File: config.mk
export PLATFORM = ihp-sg13g2
export DESIGN_NAME = varint_encoder_p
export DESIGN_NICKNAME = d
export VERILOG_FILES = /design/src/rtl/varint_encoder_p.sv
export SDC_FILE = /design/constraint.sdc
export NUM_CORES = 1
export LEC_CHECK = 0
export ABC_AREA = 1
export BUFFER_PORTS_ARGS = -buffer_cell sg13g2_buf_2
export CAP_MARGIN = 20
export CORE_AREA = 25 25 134 148
export DETAILED_ROUTE_END_ITERATION = 10
export DIE_AREA = 0 0 159 173
export GPL_ROUTABILITY_DRIVEN = 0
export PLACE_DENSITY = 0.64
export SKIP_LAST_GASP = 1
export SYNTH_ARGS = -nofsm -noshare
export SYNTH_HDL_FRONTEND = slang
export SYNTH_SLANG_ARGS = --single-unit
export TNS_END_PERCENT = 30
File: constraint.sdc
create_clock -name clk -period 2.1 [get_ports clk]
set_input_delay 0.315 -clock clk [delete_from_list [all_inputs] [get_ports clk]]
set_output_delay 0.315 -clock clk [all_outputs]
set_load 0.05 [all_outputs]
File: src/rtl/varint_encoder_p.sv
// Protobuf-style varint (LEB128) encoder.
// Pops one value at a time from a first-word-fall-through FIFO, optionally
// zigzag-maps it, emits it as 7-bit groups (least significant first, bit 7
// set on every byte except the last) and then pushes the byte count and the
// field index to a separate metadata FIFO.
module varint_encoder_p #(
  parameter int DATA_W = 32,
  parameter int IDX_W  = 8
) (
  input  logic              clk,
  input  logic              reset,
  input  logic              in_empty,
  input  logic [DATA_W-1:0] in_data,
  input  logic              in_zigzag,
  input  logic [IDX_W-1:0]  in_index,
  output logic              in_pop,
  input  logic              out_full,
  output logic              out_push,
  output logic [7:0]        out_data,
  output logic              out_last,
  output logic              out_clr,
  input  logic              meta_full,
  output logic              meta_push,
  output logic [3:0]        meta_size,
  output logic [IDX_W-1:0]  meta_index,
  output logic              encoding
);

  typedef enum logic [1:0] {
    INIT   = 2'd0,
    IDLE   = 2'd1,
    ENCODE = 2'd2,
    META   = 2'd3
  } state_t;

  state_t             state;
  logic [DATA_W-1:0]  shreg;
  logic [3:0]         count;
  logic [IDX_W-1:0]   index_q;
  logic [DATA_W-1:0]  zz_value;
  logic               more;

  // Zigzag maps small-magnitude signed values onto small unsigned codes:
  // shift left one place and flip every bit when the value is negative.
  assign zz_value = {in_data[DATA_W-2:0], 1'b0} ^ {DATA_W{in_data[DATA_W-1]}};

  // Any bit left above the current 7-bit group means another byte follows.
  assign more = |shreg[DATA_W-1:7];

  // Handshake strobes are the only outputs allowed to follow the FIFO flags.
  // out_clr is qualified by the reset pin so it stays low while reset is held
  // and pulses for the single INIT cycle that follows release.
  assign in_pop    = (state == IDLE)   && !in_empty;
  assign out_push  = (state == ENCODE) && !out_full;
  assign meta_push = (state == META)   && !meta_full;
  assign out_clr   = (state == INIT)   && reset;

  // Byte, last flag and metadata come straight from the state registers.
  assign out_data   = (state == ENCODE) ? {more, shreg[6:0]} : 8'h00;
  assign out_last   = (state == ENCODE) && !more;
  assign meta_size  = count;
  assign meta_index = index_q;

  // Main controller: capture on pop, shift out 7 bits per accepted byte,
  // then hand the byte count and index to the metadata FIFO.
  always_ff @(posedge clk or negedge reset) begin
    if (!reset) begin
      state    <= INIT;
      shreg    <= '0;
      count    <= '0;
      index_q  <= '0;
      encoding <= 1'b0;
    end else begin
      case (state)
        INIT: begin
          state <= IDLE;
        end
        IDLE: begin
          if (!in_empty) begin
            shreg    <= in_zigzag ? zz_value : in_data;
            index_q  <= in_index;
            count    <= '0;
            encoding <= 1'b1;
            state    <= ENCODE;
          end
        end
        ENCODE: begin
          if (!out_full) begin
            shreg <= shreg >> 7;
            count <= count + 4'd1;
            if (!more) begin
              state <= META;
            end
          end
        end
        META: begin
          if (!meta_full) begin
            count    <= '0;
            encoding <= 1'b0;
            state    <= IDLE;
          end
        end
        default: begin
          state <= INIT;
        end
      endcase
    end
  end

endmodule

### Yosys cells after proc, flatten, opt, wreduce, memory -nomap -nowiden

Index checks and enable logic that the tools add are counted.

| word-level totals | value |
|---|---|
| flip-flop bits (word level) | 47 |
| input port bits | 46 |
| output and inout bits | 26 |
| logic and storage cells | 51 |

| operators by class | value |
|---|---|
| add/subtract/negate cells | 1 |
| eq/ne operators | 7 |
| muxes and demuxes | 17 |
| bitwise operators | 2 |
| reductions and logical operators | 19 |

Operators with widths:

| kind | number |
|---|---|
| two-way mux 32 bit | 3 |
| case mux 32 bit (2 select lines) | 1 |
| bitwise XOR 32 bit | 1 |
| OR reduction 25 bit | 1 |
| two-way mux 4 bit | 3 |
| case mux 4 bit (3 select lines) | 1 |
| two-way mux 2 bit | 4 |
| two-way mux 8 bit | 1 |
| != test 2 bit (second input constant) | 4 |
| case mux 2 bit (4 select lines) | 1 |
| AND reduction 4 bit | 2 |
| AND reduction 3 bit | 2 |
| logical AND 1 bit | 5 |
| adder 4 x 1 -> 4 bit (second input constant) | 1 |
| == test 2 bit (second input constant) | 2 |
| logical NOT 1 bit | 4 |
| nonzero test 2 bit | 2 |
| nonzero test 3 bit | 1 |
| == test 2 x 1 -> 1 bit (second input constant) | 1 |
| logical NOT 2 bit | 1 |
| two-way mux 1 bit | 2 |
| case mux 1 bit (2 select lines) | 1 |
| AND reduction 2 bit | 1 |
| inverter 1 bit | 1 |

### Logic depth before layout (Yosys ltp)

Gate-level depths: netlist of run 1.

| depth | value |
|---|---|
| depth after elaboration | 4 |
| gate-level depth with buffers | 9 |
| mapped depth without buffers | 9 |

### Least setup slack after synthesis of run 1

OpenSTA, ideal clock, no wires.

| timing | value |
|---|---|
| path kind | input -> output |
| start point | input port meta_full |
| end point | output port meta_push |
| arrival time | 0.847 ns |
| data required time | 1.785 ns |
| path slack | 0.938 ns |
| cell stages on the path | 1 |
| buffers on the path | 0 |
| path through | nor3_1 |

| between the ends | value |
|---|---|
| longest elaborated chain between the ends | 2 |

Ends and longest elaborated chain:

| element | RTL line | text |
|---|---|---|
| start: declaration | 22 | `input logic meta_full,` |
| logical NOT 1 bit | -- |  |
| logical AND 1 bit | 55 | `assign meta_push = (state == META) && !meta_full;` |
| end: declaration | 23 | `output logic meta_push,` |

Every way passes these cells.

### Worst setup path in the final report of run 1

| timing | value |
|---|---|
| start point | register state[1] |
| end point | output port out_data[3] |

| between the ends | value |
|---|---|
| longest elaborated chain between the ends | 2 |

Ends and longest elaborated chain:

| element | RTL line | text |
|---|---|---|
| start: declaration | 36 | `state_t state;` |
| start signal: assignment | 68 | `state <= INIT;` |
| start signal: assignment | 76 | `state <= IDLE;` |
| start signal: assignment | 84 | `state <= ENCODE;` |
| == test 2 bit | 59 | `assign out_data = (state == ENCODE) ? {more, shreg[6:0]} : 8'h00;` |
| two-way mux 8 bit | 59 |  |
| end: declaration | 19 | `output logic [7:0] out_data,` |

Every way passes these cells.

==> reports/qor.yml, run 1 <==
power_switching_uw: 1220
wl_metal3_um: 4470
synthTopCellsByArea: "dfrbpq_1, xnor2_1, o21ai_1"
leakagePower_uw: 0.465
grt_max_degree: 9
drv_fanout: 0
drtPass1Iterations: 4
crit_path_start: "state[1]"
finalSetupViolations: 0
final_cells: 441
globalRouteOverflowTotal: 0
endpoint_kind: "primary output"
cts_setup_buffers: 0
synth_cell_types: 21
seq_power_share_pct: 53.0
synthToLayoutAreaGrowth_pct: 17.4
start_util_pct: 39.1
avgSynthCellArea_um2: 15.0
hold_viol: 0
htreeDepth: 3
fin_tns_setup_ns: 0
critPathKind: "reg2out"
crit_required_ns: 1.78
numPortBuffers: 71
max_freq_ghz: 0.707
layout-drive-gt1-share_pct: 20.6
numPlacedInstances: 431
cts_tree: "built"
cts_resized: 0
routed_wl_um: 11500
switching_share_pct: 33.5
die_w_um: 159
rsz0062_at_grt: "no"
syn_inst: 342
drv_cap: 0
internal_power_uw: 2430
skew_ns: 0.00408
diodes: 0
hp-class: "in2reg"
ys_ff_latch: 47
syn_nets: 388
synth.most_common_cell: "dfrbpq_1"
antenna_found_initial: 0
num_vias: 2541
drt-metal2-wl_um: 6760
hold_start: "in_index[6]"
critPathLaunchType: "register"
netlist.area_leader.share_pct: 44.9
rows: 32
critPathArrivalTime_ns: 1.10
drc_errors: 0
numCtsBuffers: 9
cts_hold_buf: 0
slew_headroom_pct: 89.9
metal4_length_um: 288
clk_pin_slew_ns: 0.04
ir_worst_vdd_uv: 5670
clkLatencyLatePin_ns: 0.23
fin_crit_sh_pct: 67.4
clock-sinks: 47
vias_per_cell: 5.76
yosysSeqAreaShare_pct: 44.9
clockRootBuffer: "buf_4"
clockBufferDepth: 2
clkPwrFrac_pct: 9.8
synth-main-ff-cell: "dfrbpq_1"
dieArea_um2: 27500
core_area_um2: 13100
cellPowerDensity_nw_per_um2: 606
min_period_ns: 1.41
yosys_warnings: 1
slew_viol_final: 0
crit_fanout: 7
fin_nets: 488
grt_pass1_wl_um: 17800
outcome: "complete, no violations"
netlist_area_um2: 5130
reg2reg_from: "state[1]"
power_frac_comb_pct: 37.3
die_h_um: 173
synth_top_area_cell: "dfrbpq_1"
io_pins: 72
drt_iter0_drc: 120
synthTopCellsByCount: "dfrbpq_1, o21ai_1, inv_1"
grt_pass1_vias: 2683
worstMarginPinSlew_ns: 0.254
ant_nets: 0
grtUsageTotal_pct: 5.62
post_drt_wl_per_cell_um: 26.1
tapCellCount: 0
hpwlAfterDp_um: 9420
==> layout by cell type, fill, tap and decap left out <==
cell,n
nand3b_1,4
a22oi_1,20
nor2_1,23
and2_1,1
o21ai_1,42
nor2b_1,4
dfrbpq_1,47
mux2_1,8
nand3_1,10
xor2_1,1
buf_1,38
nor3_1,3
inv_2,2
inv_1,40
buf_4,9
a21oi_1,33
a21o_1,26
nand2_1,21
xnor2_1,29
nor2_2,5
buf_2,75
==> critical path: stages (launching register included) <==
cell and delay, ns:
dfrbpq_1 0.22, inv_2 0.05, nor2_2 0.11, inv_2 0.08, buf_1 0.15, nor2_1 0.09, buf_2 0.17
==> routing by layer <==
| metal | global-route usage (%) | vias to the layer above | part of all wire (%) |
|---|---|---|---|
| Metal4 | 0 | 0 | 2.5 |
| Metal1 | - | 1379 | - |
| Metal5 | 0 | - | 0 |
| Metal2 | 15.4 | 1110 | 59 |
| Metal3 | 7.89 | 52 | 39 |
==> cell type report <==
type	count	area (um^2)
Fill cell	839	7100
Inverter	41	227
Clock inverter	1	5.44
Timing Repair Buffer	113	956
Sequential cell	47	2300
Multi-Input combinational cell	230	2400
Clock buffer	9	131
==> metrics by stage <==
stage / power (uW) / hold slack (ns) / utilization [%] / instance area [um^2] / setup WS (ns)
5_1_grt: 3860 / 0.244 / 45.9 / 6020 / 0.557
3_3_place_gp: 3280 / 0.290 / 44.8 / 5880 / 0.826
6_report: 3650 / 0.275 / 45.9 / 6020 / 0.685
4_1_cts: 3670 / 0.260 / 45.9 / 6020 / 0.650
3_5_place_dp: 3310 / 0.293 / 44.8 / 5880 / 0.792
2_1_floorplan: 2890 / 0.278 / - / 5130 / 0.938
==> power by group through the flow <==
stage / combinational [uW] / clock [uW] / sequential, uW
global placement: 1340 / 0 / 1940
detailed placement: 1360 / 0 / 1950
finish: 1360 / 356 / 1930
floorplan: 828 / 0 / 2060
CTS: 1370 / 368 / 1930
global route: 1500 / 398 / 1970
==> worst paths after layout <==
path	to	slack (ns)	cells after the start
worst min-delay path	meta_index[6]	0.27	2
worst max-delay path	out_data[3]	0.69	6
min in group asynchronous	state[1]	0.32	1
worst min register to register	encoding	0.31	2
max in group asynchronous	shreg[19]	1.33	3
worst max register to register	shreg[23]	0.83	7
==> sequential cells by signal, indices dropped and copies added (netlist names) <==
name and count:
encoding 1, meta_index 8, meta_size 4, shreg 32, state 2
==> logic make-up after synthesis <==
group | Yosys count | share of synthesized area [%]
AO/OA/AOI/OAI | 121 | 23.9
AND/OR/NAND/NOR | 71 | 11.5
buffers and inverters | 65 | 8.35
flip-flops | 47 | 44.9
XOR/XNOR | 30 | 8.49
multiplexers | 8 | 2.83
No activity file was read; power rests on OpenSTA's default activity.
==> run 2, diff against run 1 <==
==> constraint.sdc (replaced) <==
create_clock -name clk -period 1.5 [get_ports clk]
set_input_delay 0.225 -clock clk [delete_from_list [all_inputs] [get_ports clk]]
set_output_delay 0.225 -clock clk [all_outputs]
set_load 0.05 [all_outputs]
==> reports/qor.yml, run 2 (synthesized netlist as in run 1, its figures left out) <==
cellPowerDensity_nw_per_um2: 842  # +39%
rrSetupSlack_ns: 0.27  # -0.56 ns
fin_nets: 496  # +1.6%
hold_end: "meta_index[0]"
critPathMaxStageDelay_ns: 0.22  # about the same
grtUsageTotal_pct: 5.56  # -0.060 points
tapCellCount: 0  # unchanged
synthToLayoutAreaGrowth_pct: 18.5
hp-class: "in2reg"
layout-drive-gt1-share_pct: 20.3  # -0.37 points
outcome: "complete, no violations"
crit_buf_inv: 5  # +1
crit_path_start: "state[1]"
hold_viol: 0  # unchanged
htreeDepth: 3  # unchanged
routed_wl_um: 11400  # -0.73%
drv_fanout: 0  # unchanged
num_vias: 2630  # +3.5%
die_h_um: 173  # unchanged
clockRootBuffer: "buf_4"
worstRegToRegCells: 6  # -1
cp_slowest_cell: "dfrbpq_1"
skew_ns: 0.00608  # +0.00200 ns
io_pins: 72  # unchanged
dieArea_um2: 27500  # unchanged
hold_start: "in_index[0]"
numPortBuffers: 71  # unchanged
hpwlAfterDp_um: 9410  # -0.19%
drv_cap: 0  # unchanged
crit_path_cell_trace: "inv_2 -> nor2_2 -> inv_2 -> buf_2 -> buf_1 -> nor2_1 -> buf_2"
start_util_pct: 39.1  # unchanged
clk_pin_slew_ns: 0.04  # about the same
final_cells: 449  # +1.8%
final_common_cell: "buf_2"
layout_common_cells: "buf_2, dfrbpq_1, buf_1"
critPathLaunchType: "register"
rows: 32  # unchanged
antenna_found_initial: 0  # unchanged
critPathArrivalTime_ns: 1.11  # about the same
worstMarginPinSlew_ns: 0.231  # -0.0225 ns
clockBufferDepth: 2  # unchanged
numCtsBuffers: 9  # unchanged
clkLatencyLatePin_ns: 0.23  # about the same
core_area_um2: 13100  # unchanged
drtPass1Iterations: 4  # unchanged
fin_crit_sh_pct: 88.7
r2r-end: "meta_index[6]"
crit_fanout: 8  # +1
holdPathStages: 2  # unchanged
cts_hold_buf: 0  # unchanged
leakagePower_uw: 0.464  # -0.24%
post-layout-total-power_uw: 5110  # +40%
drt_iter0_drc: 84  # -30%
globalRouteOverflowTotal: 0  # unchanged
endpoint_kind: "primary output"
grt_pass1_vias: 2653  # -1.1%
finalSetupViolations: 0  # unchanged
drc_errors: 0  # unchanged
fin_tns_setup_ns: 0  # unchanged
crit_required_ns: 1.27  # -0.51 ns
vias_per_cell: 5.86  # +1.7%
min_period_ns: 1.33
ir_worst_vdd_uv: 7210  # +27%
diodes: 0  # unchanged
clock-sinks: 47  # unchanged
ant_nets: 0  # unchanged
rsz0062_at_grt: "no"
largest_register_ffs: 32  # unchanged
numPlacedInstances: 439  # +1.9%
grt_max_degree: 9  # unchanged
cts_tree: "built"
critPathKind: "reg2out"
largest-register: "shreg"
slew_headroom_pct: 90.8  # +0.90 points
cp_top_family: "buffers and inverters"
reg2reg_from: "state[1]"
die_w_um: 159  # unchanged
grt_pass1_wl_um: 17500  # -1.5%
slew_viol_final: 0  # unchanged
post_drt_wl_per_cell_um: 25.4  # -2.5%
max_freq_ghz: 0.751
run 2: area by class of cell:
type,count,area [um^2]
repair buffers,121,1010
flip-flops and latches,47,2300
clock inverters,1,5.44
inverters,41,227
fillers,834,7050
clock buffers,9,131
multi-input cells,230,2400
run 2: worst max path at each step:
stage | to | slack [ns] | cells past startpoint
floorplan | shreg[2] | 0.45 | 8
global placement | meta_index[7] | 0.30 | 6
detailed placement | meta_index[3] | 0.27 | 6
CTS | out_data[2] | 0.09 | 7
global route | out_data[2] | 0.04 | 7
finish | out_data[2] | 0.17 | 7
run 2: report_power, final:
group / switching (uW) / total, uW / internal (uW)
logic: 1210 / 1910 / 703
registers: 229 / 2710 / 2480
clock network: 276 / 499 / 223
total: 1710 / 5110 / 3400
run 2: through the flow:
| step | instance area (um^2) | hold WS, ns | utilization, % | worst slack [ns] |
|---|---|---|---|---|
| after floorplan | 5130 | 0.278 | - | 0.448 |
| after global placement | 5940 | 0.289 | 45.3 | 0.297 |
| after detailed placement | 5940 | 0.290 | 45.3 | 0.267 |
| after CTS | 6070 | 0.172 | 46.3 | 0.0914 |
| after global routing | 6080 | 0.155 | 46.3 | 0.0398 |
| final | 6080 | 0.185 | 46.3 | 0.169 |
run 2: routing by layer:
metal	wire, um	vias up	global-route usage [%]
Metal1	-	1398	-
Metal5	5	-	0
Metal3	4600	51	7.95
Metal2	6600	1179	15.1
Metal4	217	2	0
run 2: worst register-to-register path, stage delays in order, from the launching register on:
cell	delay, ns
dfrbpq_1	0.21
inv_2	0.05
nand2_1	0.10
nor2_2	0.09
buf_1	0.20
buf_1	0.26
mux2_1	0.21
run 2: repair_timing:
action                                  4_1_cts  5_1_grt
gates resized for setup                       0        1
setup buffers                                 0        0
endpoints found under the setup margin        0        1
==> run 3, diff against run 2 <==
==> constraint.sdc (replaced) <==
create_clock -name clk -period 1.5 [get_ports clk]
set_input_delay 0.15 -clock clk [delete_from_list [all_inputs] [get_ports clk]]
set_output_delay 0.15 -clock clk [all_outputs]
set_load 0.05 [all_outputs]
==> reports/qor.yml, run 3 (synthesized netlist as in run 1, its figures left out) <==
grtUsageTotal_pct: 5.67  # +0.11 points
finalSetupViolations: 0  # unchanged
largest_register_ffs: 32  # unchanged
die_h_um: 173  # unchanged
rsz0062_at_grt: "no"
post_drt_wl_per_cell_um: 25.8  # +1.2%
final_common_cell: "buf_2"
core_area_um2: 13100  # unchanged
max_freq_ghz: 0.738  # -1.8%
htreeDepth: 3  # unchanged
cellPowerDensity_nw_per_um2: 845  # +0.38%
drv_fanout: 0  # unchanged
globalRouteOverflowTotal: 0  # unchanged
ant_nets: 0  # unchanged
grt_max_degree: 9  # unchanged
fin_nets: 493  # -0.60%
leakagePower_uw: 0.464  # about the same
cts_hold_buf: 0  # unchanged
diodes: 0  # unchanged
fin_tns_setup_ns: 0  # unchanged
crit_path_cell_trace: "inv_2 -> nor2_2 -> inv_2 -> buf_1 -> nor2b_1 -> buf_2"
endpoint_kind: "primary output"
drc_errors: 0  # unchanged
utilization_pct: 46.2  # -0.12 points
dieArea_um2: 27500  # unchanged
critPathMaxStageDelay_ns: 0.22  # about the same
critPathKind: "reg2out"
critPathLaunchType: "register"
cts_setup_buffers: 0  # unchanged
wl_metal3_um: 4480  # -2.7%
hold_viol: 0  # unchanged
clock-sinks: 47  # unchanged
layout_common_cells: "buf_2, dfrbpq_1, buf_1"
clk_pin_slew_ns: 0.04  # about the same
cp_common_cell: "inv_2"
numCtsBuffers: 9  # unchanged
synthToLayoutAreaGrowth_pct: 18.2
crit_required_ns: 1.35  # +0.08 ns
clockBufferDepth: 2  # unchanged
crit_fanout: 8  # unchanged
slew_headroom_pct: 90.5  # -0.24 points
tapCellCount: 0  # unchanged
clockRootBuffer: "buf_4"
die_w_um: 159  # unchanged
layout-drive-gt1-share_pct: 20.4  # +0.14 points
cts_tree: "built"
vias_per_cell: 5.88  # +0.33%
numPortBuffers: 71  # unchanged
io_pins: 72  # unchanged
min_period_ns: 1.36  # +0.0248 ns
largest-register: "shreg"
slew_viol_final: 0  # unchanged
worstMarginPinSlew_ns: 0.237  # +0.00594 ns
routed_wl_um: 11500  # +0.52%
drtPass1Iterations: 4  # unchanged
skew_ns: 0.00372  # -0.00236 ns
drt-metal2-wl_um: 6510  # -1.4%
cp_slowest_cell: "dfrbpq_1"
metal4_length_um: 486  # +120%
outcome: "complete, no violations"
start_util_pct: 39.1  # unchanged
grt_pass1_wl_um: 18000  # +3.0%
drt_iter0_drc: 119  # +42%
top_layer: "Metal5"
clkLatencyLatePin_ns: 0.23  # about the same
antenna_found_initial: 0  # unchanged
fin_crit_sh_pct: 90.4  # +1.7 points
critPathArrivalTime_ns: 1.21  # +0.10 ns
grt_pass1_vias: 2668  # +0.57%
hp-class: "in2async"
cts_resized: 0  # unchanged
rows: 32  # unchanged
num_vias: 2621  # -0.34%
hpwlAfterDp_um: 9600  # +2.1%
drv_cap: 0  # unchanged
ir_worst_vdd_uv: 10200  # +42%
-- run 3: changes by cell type in the layout (fill, tap and decap cells not counted), sizes merged --
cell  change
buf       -3
-- run 3: area by class of cell --
type | count | area (um^2)
clock inverter | 1 | 5.44
inverter | 41 | 227
sequential | 47 | 2300
timing repair buffer | 118 | 998
clock buffer | 9 | 131
fill | 841 | 7060
multi-input combinational | 230 | 2400
-- run 3: critical path, delay by kind of cell (launching register included) --
| family | cells | cell delay [ns] |
|---|---|---|
| buffers and inverters | 4 | 0.52 |
| AND/OR/NAND/NOR | 2 | 0.23 |
| flip-flops | 1 | 0.22 |
-- run 3: power by group --
group	internal (uW)	total [uW]	switching, uW
registers	2480	2700	225
logic	712	1930	1220
clock network	222	483	261
total	3410	5120	1710
-- run 3: path summary, 6_finish.rpt --
path	cells past startpoint	endpoint	from	slack (ns)
setup / recovery	6	out_data[5]	state[1]	0.14
hold / removal	1	shreg[2]	reset	0.10
setup reg to reg	9	shreg[23]	state[1]	0.20
hold reg to reg	2	encoding	encoding	0.31
max in group asynchronous	3	shreg[16]	reset	0.93
min in group clk	2	meta_index[7]	in_index[7]	0.11
-- run 3: metal layers --
metal   vias to the layer above  GRT usage (%)
Metal5                        -              0
Metal4                        2              0
Metal3                       84           7.75
Metal2                     1142           15.9
Metal1                     1393              -
-- run 3: stage by stage --
step	cells	hold WS (ns)	worst slack (ns)	cell area, um^2	power, uW
2_1_floorplan	342	0.247	0.448	5130	4050
5_1_grt	446	0.0803	0.0225	6060	5430
4_1_cts	446	0.0947	0.132	6060	5150
3_5_place_dp	436	0.290	0.224	5920	4660
3_3_place_gp	436	0.289	0.242	5920	4620
6_report	446	0.102	0.144	6060	5120
